==> config.mk <==
export PLATFORM = asap7
export DESIGN_NAME = legv8_fetch_unit_flat
export DESIGN_NICKNAME = d
export VERILOG_FILES = /design/src/rtl/legv8_fetch_unit_if.sv /design/src/rtl/legv8_fetch_unit.sv /design/src/flat_wrapper.sv
export SDC_FILE = /design/constraint.sdc
export NUM_CORES = 1
export LEC_CHECK = 0
export BUFFER_PORTS_ARGS = -buffer_cell BUFx2_ASAP7_75t_R
export CORE_MARGIN = 0.5
export CORE_UTILIZATION = 56
export CORNER = BC
export CTS_BUF_LIST = BUFx8_ASAP7_75t_R
export DETAILED_ROUTE_END_ITERATION = 16
export HOLD_SLACK_MARGIN = 12.0
export PLACE_DENSITY = 0.85
export SLEW_MARGIN = 20
export SYNTH_ARGS = -nofsm -noshare
export SYNTH_HDL_FRONTEND = slang
export SYNTH_SLANG_ARGS = --single-unit
==> constraint.sdc <==
# times in ps, capacitances in fF
create_clock -name clock -period 430 [get_ports clock]
set_input_delay 21.5 -clock clock [delete_from_list [all_inputs] [get_ports clock]]
set_output_delay 21.5 -clock clock [all_outputs]
set_load 0.5 [all_outputs]
==> src/rtl/legv8_fetch_unit_if.sv <==
// Fetch-unit bus bundle: instruction-memory read port plus the instruction
// handshake and redirect fields exchanged with the control unit.
interface legv8_fetch_unit_if #(
   parameter int unsigned ADDR_W = 64
);
   localparam int unsigned INSTR_W = 32;
   localparam int unsigned CNT_W   = 32;

   logic                 imem_req;
   logic [ADDR_W-1:0]    imem_addr;
   logic                 imem_ack;
   logic [INSTR_W-1:0]   imem_rdata;
   logic [INSTR_W-1:0]   instruction;
   logic                 instr_valid;
   logic                 instr_ready;
   logic [1:0]           pc_sel;
   logic                 branch_taken;
   logic [ADDR_W-1:0]    constant;
   logic [ADDR_W-1:0]    reg_target;
   logic [ADDR_W-1:0]    pc;
   logic [ADDR_W-1:0]    pc_plus4;
   logic [CNT_W-1:0]     issue_count;

   // Fetch-unit side
   modport master (
      output imem_req, imem_addr, instruction, instr_valid, pc, pc_plus4, issue_count,
      input  imem_ack, imem_rdata, instr_ready, pc_sel, branch_taken, constant, reg_target
   );

   // Memory / control-unit side
   modport slave (
      input  imem_req, imem_addr, instruction, instr_valid, pc, pc_plus4, issue_count,
      output imem_ack, imem_rdata, instr_ready, pc_sel, branch_taken, constant, reg_target
   );
endinterface

==> src/rtl/legv8_fetch_unit.sv <==
// LEGv8 instruction-fetch front end: fetches one word per PC, presents it with
// valid/ready, and redirects the PC from the fields returned at acceptance.
module legv8_fetch_unit #(
   parameter int unsigned     ADDR_W   = 64,
   parameter logic [ADDR_W-1:0] RESET_PC = '0
) (
   input logic               clock,
   input logic               reset,
   legv8_fetch_unit_if.master bus
);
   localparam int unsigned INSTR_W = 32;
   localparam int unsigned CNT_W   = 32;

   typedef enum logic [1:0] {
      IDLE = 2'd0,
      REQ  = 2'd1,
      HOLD = 2'd2
   } state_t;

   state_t               state;
   logic [ADDR_W-1:0]    pc_q;
   logic                 imem_req_q;
   logic                 instr_valid_q;
   logic [INSTR_W-1:0]   instruction_q;
   logic [CNT_W-1:0]     issue_count_q;
   logic [ADDR_W-1:0]    next_pc;

   // Redirect selection; a relative target needs both pc_sel=01 and a taken branch
   always_comb begin
      next_pc = pc_q + ADDR_W'(4);
      if (bus.pc_sel == 2'b10) begin
         next_pc = bus.reg_target;
      end else if (bus.pc_sel == 2'b01 && bus.branch_taken) begin
         next_pc = pc_q + (bus.constant << 2);
      end
   end

   always_ff @(posedge clock) begin
      if (!reset) begin
         state         <= IDLE;
         pc_q          <= RESET_PC;
         imem_req_q    <= 1'b0;
         instr_valid_q <= 1'b0;
         instruction_q <= '0;
         issue_count_q <= '0;
      end else begin
         case (state)
            IDLE: begin
               state      <= REQ;
               imem_req_q <= 1'b1;
            end
            REQ: begin
               if (bus.imem_ack) begin
                  instruction_q <= bus.imem_rdata;
                  imem_req_q    <= 1'b0;
                  instr_valid_q <= 1'b1;
                  state         <= HOLD;
               end
            end
            HOLD: begin
               if (bus.instr_ready) begin
                  pc_q          <= next_pc;
                  issue_count_q <= issue_count_q + CNT_W'(1);
                  instr_valid_q <= 1'b0;
                  imem_req_q    <= 1'b1;
                  state         <= REQ;
               end
            end
            default: begin
               state         <= IDLE;
               imem_req_q    <= 1'b0;
               instr_valid_q <= 1'b0;
            end
         endcase
      end
   end

   assign bus.imem_req    = imem_req_q;
   assign bus.imem_addr   = pc_q;
   assign bus.instruction = instruction_q;
   assign bus.instr_valid = instr_valid_q;
   assign bus.pc          = pc_q;
   assign bus.pc_plus4    = pc_q + ADDR_W'(4);
   assign bus.issue_count = issue_count_q;
endmodule

==> src/flat_wrapper.sv <==
// flat-port wrapper written by rule: the top's interface ports become plain ports
module legv8_fetch_unit_flat 
#(
   parameter int unsigned     ADDR_W   = 64,
   parameter logic [ADDR_W-1:0] RESET_PC = '0
)
  (clock, reset, bus_imem_req, bus_imem_addr, bus_instruction, bus_instr_valid, bus_pc, bus_pc_plus4, bus_issue_count, bus_imem_ack, bus_imem_rdata, bus_instr_ready, bus_pc_sel, bus_branch_taken, bus_constant, bus_reg_target);
  legv8_fetch_unit_if #(.ADDR_W(ADDR_W)) bus_i ();
  input logic clock;
  input logic reset;
  output wire logic [$bits(bus_i.imem_req)-1:0] bus_imem_req;
  output wire logic [$bits(bus_i.imem_addr)-1:0] bus_imem_addr;
  output wire logic [$bits(bus_i.instruction)-1:0] bus_instruction;
  output wire logic [$bits(bus_i.instr_valid)-1:0] bus_instr_valid;
  output wire logic [$bits(bus_i.pc)-1:0] bus_pc;
  output wire logic [$bits(bus_i.pc_plus4)-1:0] bus_pc_plus4;
  output wire logic [$bits(bus_i.issue_count)-1:0] bus_issue_count;
  input wire logic [$bits(bus_i.imem_ack)-1:0] bus_imem_ack;
  input wire logic [$bits(bus_i.imem_rdata)-1:0] bus_imem_rdata;
  input wire logic [$bits(bus_i.instr_ready)-1:0] bus_instr_ready;
  input wire logic [$bits(bus_i.pc_sel)-1:0] bus_pc_sel;
  input wire logic [$bits(bus_i.branch_taken)-1:0] bus_branch_taken;
  input wire logic [$bits(bus_i.constant)-1:0] bus_constant;
  input wire logic [$bits(bus_i.reg_target)-1:0] bus_reg_target;
  assign bus_imem_req = bus_i.imem_req;
  assign bus_imem_addr = bus_i.imem_addr;
  assign bus_instruction = bus_i.instruction;
  assign bus_instr_valid = bus_i.instr_valid;
  assign bus_pc = bus_i.pc;
  assign bus_pc_plus4 = bus_i.pc_plus4;
  assign bus_issue_count = bus_i.issue_count;
  assign bus_i.imem_ack = bus_imem_ack;
  assign bus_i.imem_rdata = bus_imem_rdata;
  assign bus_i.instr_ready = bus_instr_ready;
  assign bus_i.pc_sel = bus_pc_sel;
  assign bus_i.branch_taken = bus_branch_taken;
  assign bus_i.constant = bus_constant;
  assign bus_i.reg_target = bus_reg_target;
  legv8_fetch_unit #(.ADDR_W(ADDR_W), .RESET_PC(RESET_PC)) u_core (.clock(clock), .reset(reset), .bus(bus_i));
endmodule
==> results of run 1 <==
routing by layer:
layer	up-vias	GRT usage
M1	6838	-
M4	311	0.0523
M7	-	0
M3	1860	0.374
M5	2	0.0559
M2	9753	0.381
M6	0	0
flip-flops by register name, summed over array words and instances, names as in the netlist:
name	cells
u_core.bus.instruction	32
u_core.bus.imem_addr	64
u_core.state	2
u_core.bus.instr_valid	1
u_core.bus.issue_count	32
cell type report:
type / count / share of cell area
Clock buffer: 18 / 0.0132
Clock inverter: 14 / 0.0106
Inverter: 162 / 0.0298
Multi-Input combinational cell: 1260 / 0.582
Sequential cell: 131 / 0.160
Tap cell: 136 / 0.0167
Timing Repair Buffer: 608 / 0.188
cells by family (layout without fill, tap and decap cells):
group	Yosys count	count (layout)	share of synthesized area
compound gates	474	474	0.285
xor+xnor	158	158	0.131
fa+ha+maj	35	35	0.0240
buf+inv	300	802	0.0902
flops	131	131	0.197
simple gates	593	593	0.274
power groups by stage:
stage	registers (mW)	logic, mW	clock network [mW]
finish	0.489	0.301	0.452
CTS	0.488	0.294	0.451
global placement	0.503	0.256	0
detailed placement	0.503	0.258	0
floorplan	0.501	0.179	0
global route	0.489	0.310	0.463
cells in the mapped netlist (37+ instances only):
cell type	instances
AND2x2	170
AND3x1	121
AO21x1	141
AOI21x1	37
BUFx2	130
DFFHQNx1	131
INVx1	162
NAND2x1	86
OA211x2	86
OA21x2	67
OR2x2	66
OR3x1	62
XNOR2x2	132
worst max-delay path: stages, from the launching register on:
cell and delay, ps:
DFFHQNx1 49, OR5x1 41, OR3x2 36, OR4x1 31, OR3x1 27, BUFx3 23, OR3x1 34, OR3x1 34
OR3x1 27, XNOR2x2 23, BUFx2 13
through the flow:
step / hold WS (ps) / std cells / setup WS (ps) / power (mW)
after floorplan: 29.3 / 1691 / 36.6 / 0.680
after global placement: 43.9 / 2129 / 42.2 / 0.759
after detailed placement: 44.0 / 2129 / 38.1 / 0.761
after CTS: 12.0 / 2328 / 7.59 / 1.23
after global routing: 12.4 / 2329 / 2.46 / 1.26
final: 14.3 / 2329 / 13.7 / 1.24
timing repair:
action                                 CTS  global route
setup buffers                            0             1
setup endpoints to repair                0             3
endpoints found under the hold margin   92             0
hold buffers                           167             0
worst max-delay path by stage:
stage                                         startpoint                                     to  slack (ps)  cells past startpoint
finish              u_core.bus.imem_addr[3]$_SDFFE_PN0P_                       bus_pc_plus4[63]          14                     10
global route        u_core.bus.imem_addr[3]$_SDFFE_PN0P_                       bus_pc_plus4[52]           2                     10
CTS                 u_core.bus.imem_addr[3]$_SDFFE_PN0P_                       bus_pc_plus4[52]           8                     10
detailed placement  u_core.bus.imem_addr[3]$_SDFFE_PN0P_  u_core.bus.imem_addr[62]$_SDFFE_PN0P_          38                     12
global placement    u_core.bus.imem_addr[3]$_SDFFE_PN0P_  u_core.bus.imem_addr[62]$_SDFFE_PN0P_          42                     12
floorplan           u_core.bus.imem_addr[6]$_SDFFE_PN0P_  u_core.bus.imem_addr[51]$_SDFFE_PN0P_          37                     14
==> impl_metrics.env, run 1 <==
export IMPL_rows=68
export IMPL_drive_above_1_share=0.575
export IMPL_clkPwrFrac=0.364
export IMPL_arrival_ps=395
export IMPL_mostFrequentLayoutCell="BUFx2"
export IMPL_cts_tree="done"
export IMPL_fill_cells=1578
export IMPL_cts_path_max_buffers=2
export IMPL_max_slew_margin=0.191
export IMPL_num_vias=18800
export IMPL_final_util=0.698
export IMPL_cp_required_ps=409
export IMPL_final_setup_tns_ps=0
export IMPL_drt_iter0_markers=409
export IMPL_period_minus_slack_ps=416
export IMPL_clk_latency_ps=51
export IMPL_hold_class="in2reg"
export IMPL_rsz0062_at_grt="false"
export IMPL_r2r_start="u_core.bus.imem_addr[3]$_SDFFE_PN0P_"
export IMPL_grt_pass1_wl_um=8750
export IMPL_syn_nets=1859
export IMPL_pwr_share_seq=0.393
export IMPL_irDropWorstVdd_mv=3.02
export IMPL_cts_root_buf="BUFx8"
export IMPL_finalSetupViolations=0
export IMPL_dominantRegCellSynth="DFFHQNx1"
export IMPL_min_to="u_core.bus.imem_addr[7]$_SDFFE_PN0P_"
export IMPL_synth_async_reset_ratio=0
export IMPL_cts_resized_gates=0
export IMPL_ys_seq_area_frac=0.197
export IMPL_dpl_cell_area_um2=220
export IMPL_fmax_mhz=2400
export IMPL_avgSynthCellArea_um2=0.115
export IMPL_drt_pass1_iter_count=6
export IMPL_max_cap_violations=0
export IMPL_switching_power_mw=0.387
export IMPL_io_buffers=422
export IMPL_die_x_um=19.6
export IMPL_wire_per_inst_um=2.50
export IMPL_cts_htree_levels=4
export IMPL_grt_pass1_vias=17200
export IMPL_avgViaCountPerCell=8.06
export IMPL_initial_core_util=0.569
export IMPL_antenna_left=0
export IMPL_routed_wl_um=5820
export IMPL_holdPathStages=3
export IMPL_powerDensity_mw_per_mm2=5220
export IMPL_ys_warn_count=1
export IMPL_fin_nets=2348
export IMPL_r2r_end="u_core.bus.imem_addr[63]$_SDFFE_PN0P_"
export IMPL_seqCellArea_um2=38.2
export IMPL_combPwrFrac=0.242
export IMPL_drc=0
export IMPL_dp_final_hpwl_um=4210
export IMPL_path_max_fanout=8
export IMPL_gp_congestion=0.633
export IMPL_worstRegToRegCells=13
export IMPL_antenna_cells=0
export IMPL_mostFrequentLayoutCells="589 x BUFx2, 170 x AND2x2, 162 x INVx1"
export IMPL_multi_input_comb_area_um2=139
export IMPL_drv_slew=0
export IMPL_clkSlewWorstSetupHoldPaths_ps=16
export IMPL_worstSetupPathType="reg2out"
export IMPL_die_area_um2=385
export IMPL_outcome="completed"
export IMPL_syn_inst=1691
export IMPL_synth_top_cell_by_area="DFFHQNx1"
export IMPL_worstSetupStartpointType="register"
export IMPL_synth_seq_cells=131
export IMPL_grt_max_degree=82
export IMPL_end_kind="output pin"
export IMPL_pin_count=425
export IMPL_drt_m2_wl_um=1820
export IMPL_power_internal_mw=0.855
export IMPL_wl_m4_um=852
export IMPL_leakagePower_nw=180
export IMPL_cts_buffers_inserted=17
export IMPL_min_delay_start="reset"
export IMPL_finalCritPeriodShare=0.968
export IMPL_grt_usage=0.178
export IMPL_synth_area_top_cells="DFFHQNx1 20%, XNOR2x2 11%, AND2x2 7.7%, AO21x1 6.4%, AND3x1 5.5%"
export IMPL_area_growth_pct=22.6
export IMPL_yosysTopAreaCellShare=0.197
export IMPL_core_area_um2=341
export IMPL_die_h_um=19.6
export IMPL_cts_sinks=131
export IMPL_overflow=0
export IMPL_switching_share=0.311
export IMPL_finalClockSkew_ps=4.32
export IMPL_stdcell_area_um2=238
export IMPL_worst_pin_slew_ps=259
export IMPL_r2r_setup_slack_ps=38
export IMPL_yosys_cell_types_count=43
export IMPL_finalHoldViolations=0
export IMPL_route_m3_wl_um=2860
export IMPL_synth_cell_area_um2=194
(Power assumes the default switching activity.)
==> run 2: changes to the inputs <==
Settings changed: CORE_UTILIZATION 56 to 55, PLACE_DENSITY 0.85 to 0.84.
==> impl_metrics.env, run 2 (synthesized netlist as in run 1, its figures left out) <==
export IMPL_outcome="completed"
export IMPL_cts_sinks=131
export IMPL_initial_core_util=0.556
export IMPL_max_cap_violations=0
export IMPL_finalCritPeriodShare=0.977
export IMPL_cts_root_buf="BUFx8"
export IMPL_cts_path_max_buffers=2
export IMPL_gp_congestion=0.645
export IMPL_finalClockSkew_ps=6.59
export IMPL_worst_pin_slew_ps=229
export IMPL_area_growth_pct=22.5
export IMPL_overflow=0
export IMPL_rows=69
export IMPL_avgViaCountPerCell=7.95
export IMPL_worstSetupPathType="reg2out"
export IMPL_finalSetupViolations=0
export IMPL_fmax_mhz=2380
export IMPL_cts_buffers_inserted=17
export IMPL_cts_htree_levels=4
export IMPL_fin_nets=2353
export IMPL_drv_slew=0
export IMPL_die_x_um=19.8
export IMPL_io_buffers=422
export IMPL_wl_m4_um=825
export IMPL_grt_pass1_vias=16900
export IMPL_drt_pass1_iter_count=4
export IMPL_powerDensity_mw_per_mm2=5130
export IMPL_drc=0
export IMPL_mostFrequentLayoutCell="BUFx2"
export IMPL_antenna_left=0
export IMPL_max_slew_margin=0.283
export IMPL_whs_ps=14.6
export IMPL_die_area_um2=392
export IMPL_num_vias=18600
export IMPL_drt_m2_wl_um=1890
export IMPL_drt_iter0_markers=394
export IMPL_final_setup_tns_ps=0
export IMPL_drive_above_1_share=0.576
export IMPL_leakagePower_nw=180
export IMPL_mostFrequentLayoutCells="595 x BUFx2, 170 x AND2x2, 163 x INVx1"
export IMPL_pin_count=425
export IMPL_clkSlewWorstSetupHoldPaths_ps=14
export IMPL_hold_class="in2reg"
export IMPL_die_h_um=19.8
export IMPL_dpl_cell_area_um2=220
export IMPL_grt_max_degree=92
export IMPL_wire_per_inst_um=2.47
export IMPL_path_max_fanout=6
export IMPL_routed_wl_um=5780
export IMPL_period_minus_slack_ps=420
export IMPL_antenna_cells=0
export IMPL_core_area_um2=349
export IMPL_finalHoldViolations=0
export IMPL_grt_usage=0.173
export IMPL_rsz0062_at_grt="false"
export IMPL_route_m3_wl_um=2820
export IMPL_cts_tree="done"
export IMPL_end_kind="output pin"
export IMPL_stdcell_area_um2=238
export IMPL_arrival_ps=399
export IMPL_clk_latency_ps=53
export IMPL_largest_reg_flops=64
export IMPL_irDropWorstVdd_mv=2.55
export IMPL_dp_final_hpwl_um=4210
export IMPL_fill_cells=1655
export IMPL_worstSetupStartpointType="register"
export IMPL_cp_required_ps=409
export IMPL_final_util=0.682
export IMPL_grt_pass1_wl_um=8640
[run 2: stage by stage]
stage               instances  setup WS, ps  total power, mW
global route             2336         0.759             1.24
finish                   2336          9.92             1.22
global placement         2129          41.8            0.759
CTS                      2322          8.40             1.21
detailed placement       2129          38.9            0.761
floorplan                1691          36.6            0.680
[run 2: worst max-delay path: stages, from the launching register on]
cell,delay (ps)
DFFHQNx2,50
OR5x1,42
OR3x2,37
OR4x1,31
OR3x1,27
OR3x2,35
OR4x1,35
OR3x2,33
NOR2x1,10
XNOR2x2,27
BUFx2,14
[run 2: path summary, 6_finish.rpt]
| check | cells after the start | to | from | slack [ps] |
|---|---|---|---|---|
| min | 5 | u_core.state[1]$_SDFFE_PN0P_ | bus_instr_ready | 15 |
| min reg2reg | 2 | u_core.bus.issue_count[25]$_SDFFE_PN0P_ | u_core.bus.issue_count[25]$_SDFFE_PN0P_ | 48 |
| max | 10 | bus_pc_plus4[51] | u_core.bus.imem_addr[3]$_SDFFE_PN0P_ | 10 |
| max reg2reg | 13 | u_core.bus.imem_addr[63]$_SDFFE_PN0P_ | u_core.bus.imem_addr[3]$_SDFFE_PN0P_ | 37 |
[run 2: per-layer routing]
metal  up-vias  track usage  part of all wire
M1        6849            -                 -
M5           6       0.0466             0.041
M2        9771        0.378              0.33
M7           -            0                 0
M4         320       0.0527              0.14
M6           0            0           0.00017
M3        1632        0.363              0.49
[run 2: repair_timing]
action	4_1_cts	5_1_grt
endpoints found under the setup margin	0	3
setup buffers	0	2
resized for setup	0	1
hold buffers	161	12
endpoints found under the hold margin	93	12
[run 2: power breakdown]
group	leakage (nW)	internal, mW	total, mW	switching (mW)
clock network	3.70	0.211	0.431	0.220
logic	155	0.162	0.301	0.138
registers	21.6	0.477	0.489	0.0119
total	180	0.850	1.22	0.371
[run 2: final cells by class]
| cell class | count | area [um^2] | share of cell area |
|---|---|---|---|
| Clock inverter | 14 | 1.90 | 0.00797 |
| Multi-Input combinational cell | 1260 | 139 | 0.582 |
| Timing Repair Buffer | 613 | 45.1 | 0.189 |
| Sequential cell | 131 | 38.2 | 0.161 |
| Inverter | 162 | 7.09 | 0.0298 |
| Clock buffer | 18 | 3.15 | 0.0132 |
| Tap cell | 138 | 4.02 | 0.0169 |
==> run 3: changes to the inputs <==
Clock period 430 ps to 530 ps, I/O delays scaled along.
==> impl_metrics.env, run 3 (synthesized netlist as in run 1, its figures left out) <==
export IMPL_cts_root_buf="BUFx8"
export IMPL_drc=0
export IMPL_critPathCapture="bus_pc_plus4[51]"
export IMPL_antenna_left=0
export IMPL_drv_slew=0
export IMPL_r2r_setup_slack_ps=79
export IMPL_max_slew_margin=0.304
export IMPL_cts_setup_buffers=0
export IMPL_io_buffers=422
export IMPL_period_minus_slack_ps=495
export IMPL_final_setup_tns_ps=0
export IMPL_finalClockSkew_ps=4.44
export IMPL_worstSetupStartpointType="register"
export IMPL_r2r_start="u_core.bus.imem_addr[2]$_SDFFE_PN0P_"
export IMPL_route_m3_wl_um=2730
export IMPL_irDropWorstVdd_mv=1.94
export IMPL_die_h_um=19.8
export IMPL_path_max_fanout=9
export IMPL_finalHoldViolations=0
export IMPL_rsz0062_at_grt="false"
export IMPL_max_cap_violations=0
export IMPL_final_util=0.664
export IMPL_end_kind="output pin"
export IMPL_drt_iter0_markers=405
export IMPL_cts_htree_levels=4
export IMPL_finalSetupViolations=0
export IMPL_num_vias=18200
export IMPL_powerDensity_mw_per_mm2=4180
export IMPL_grt_pass1_wl_um=8350
export IMPL_arrival_ps=469
export IMPL_area_growth_pct=19.3
export IMPL_initial_core_util=0.556
export IMPL_dp_final_hpwl_um=4210
export IMPL_leakagePower_nw=175
export IMPL_worst_pin_slew_ps=223
export IMPL_rows=69
export IMPL_die_area_um2=392
export IMPL_grt_max_degree=92
export IMPL_core_area_um2=349
export IMPL_cp_required_ps=503
export IMPL_drive_above_1_share=0.561
export IMPL_ctsHoldBuffers=114
export IMPL_avgViaCountPerCell=8.05
export IMPL_fmax_mhz=2020
export IMPL_finalCritPeriodShare=0.934
export IMPL_grt_usage=0.167
export IMPL_worstRegToRegCells=11
export IMPL_drt_m2_wl_um=1860
export IMPL_overflow=0
export IMPL_cts_resized_gates=0
export IMPL_whs_ps=12.9
export IMPL_clk_latency_ps=51
export IMPL_mostFrequentLayoutCell="BUFx2"
export IMPL_cts_buffers_inserted=17
export IMPL_cts_path_max_buffers=2
export IMPL_fin_nets=2281
export IMPL_gp_congestion=0.627
export IMPL_antenna_cells=0
export IMPL_cts_sinks=131
export IMPL_grt_pass1_vias=16500
export IMPL_mostFrequentLayoutCells="536 x BUFx2, 170 x AND2x2, 162 x INVx1"
export IMPL_clkSlewWorstSetupHoldPaths_ps=15
export IMPL_wire_per_inst_um=2.49
export IMPL_outcome="completed"
export IMPL_drt_pass1_iter_count=6
export IMPL_worstSetupPathType="reg2out"
export IMPL_routed_wl_um=5630
export IMPL_cts_tree="done"
export IMPL_hold_class="in2reg"
export IMPL_wl_m4_um=807
export IMPL_largest_reg_flops=64
export IMPL_pin_count=425
export IMPL_r2r_end="u_core.bus.imem_addr[51]$_SDFFE_PN0P_"
export IMPL_die_x_um=19.8
export IMPL_startpoint="u_core.bus.imem_addr[2]$_SDFFE_PN0P_"
==> run 3: power breakdown <==
group          leakage [nW]  internal (mW)  switching, mW  total [mW]
clock                  3.60          0.162          0.179       0.341
sequential             21.5          0.387        0.00991       0.397
combinational           150          0.123          0.108       0.231
total                   175          0.672          0.297       0.969
==> run 3: layout make-up <==
cell class	count	area, um^2
clock inverter	14	1.31
clock buffer	17	2.97
sequential	131	38.2
fill	1729	117
tap	138	4.02
multi-input combinational	1260	139
timing repair buffer	541	39.6
inverter	162	7.09
==> run 3: critical path: stages, from the launching register on <==
cell,delay (ps)
DFFHQNx1,57
OR5x1,49
OR3x2,38
OR4x1,46
OR3x1,51
OR3x2,44
OR4x1,36
OR3x2,33
NOR2x1,11
XNOR2x2,27
BUFx2,14
==> run 3: worst min path at each step <==
stage	from	endpoint	slack [ps]	cells past startpoint
global route	bus_reg_target[49]	u_core.bus.imem_addr[49]$_SDFFE_PN0P_	13	4
global placement	u_core.bus.issue_count[25]$_SDFFE_PN0P_	u_core.bus.issue_count[25]$_SDFFE_PN0P_	47	2
finish	bus_reg_target[54]	u_core.bus.imem_addr[54]$_SDFFE_PN0P_	13	4
floorplan	bus_instr_ready	u_core.state[1]$_SDFFE_PN0P_	34	2
CTS	bus_reg_target[49]	u_core.bus.imem_addr[49]$_SDFFE_PN0P_	13	4
detailed placement	u_core.bus.issue_count[4]$_SDFFE_PN0P_	u_core.bus.issue_count[4]$_SDFFE_PN0P_	48	2
==> run 3: metal layers <==
| layer | share of wire | GRT usage | up-vias |
|---|---|---|---|
| M2 | 0.33 | 0.366 | 9508 |
| M1 | - | - | 6704 |
| M7 | 0 | 0 | - |
| M5 | 0.041 | 0.0423 | 4 |
| M3 | 0.49 | 0.354 | 1697 |
| M4 | 0.14 | 0.0487 | 301 |
| M6 | 0.00036 | 0 | 0 |
==> run 3: through the flow <==
stage / std cells / cell area [um^2] / power, mW / worst slack [ps]
detailed placement: 2118 / 219 / 0.617 / 86.2
global placement: 2118 / 219 / 0.615 / 89.6
floorplan: 1691 / 194 / 0.552 / 137
CTS: 2263 / 232 / 0.966 / 42.2
finish: 2263 / 232 / 0.969 / 35.0
global route: 2263 / 232 / 0.989 / 28.9
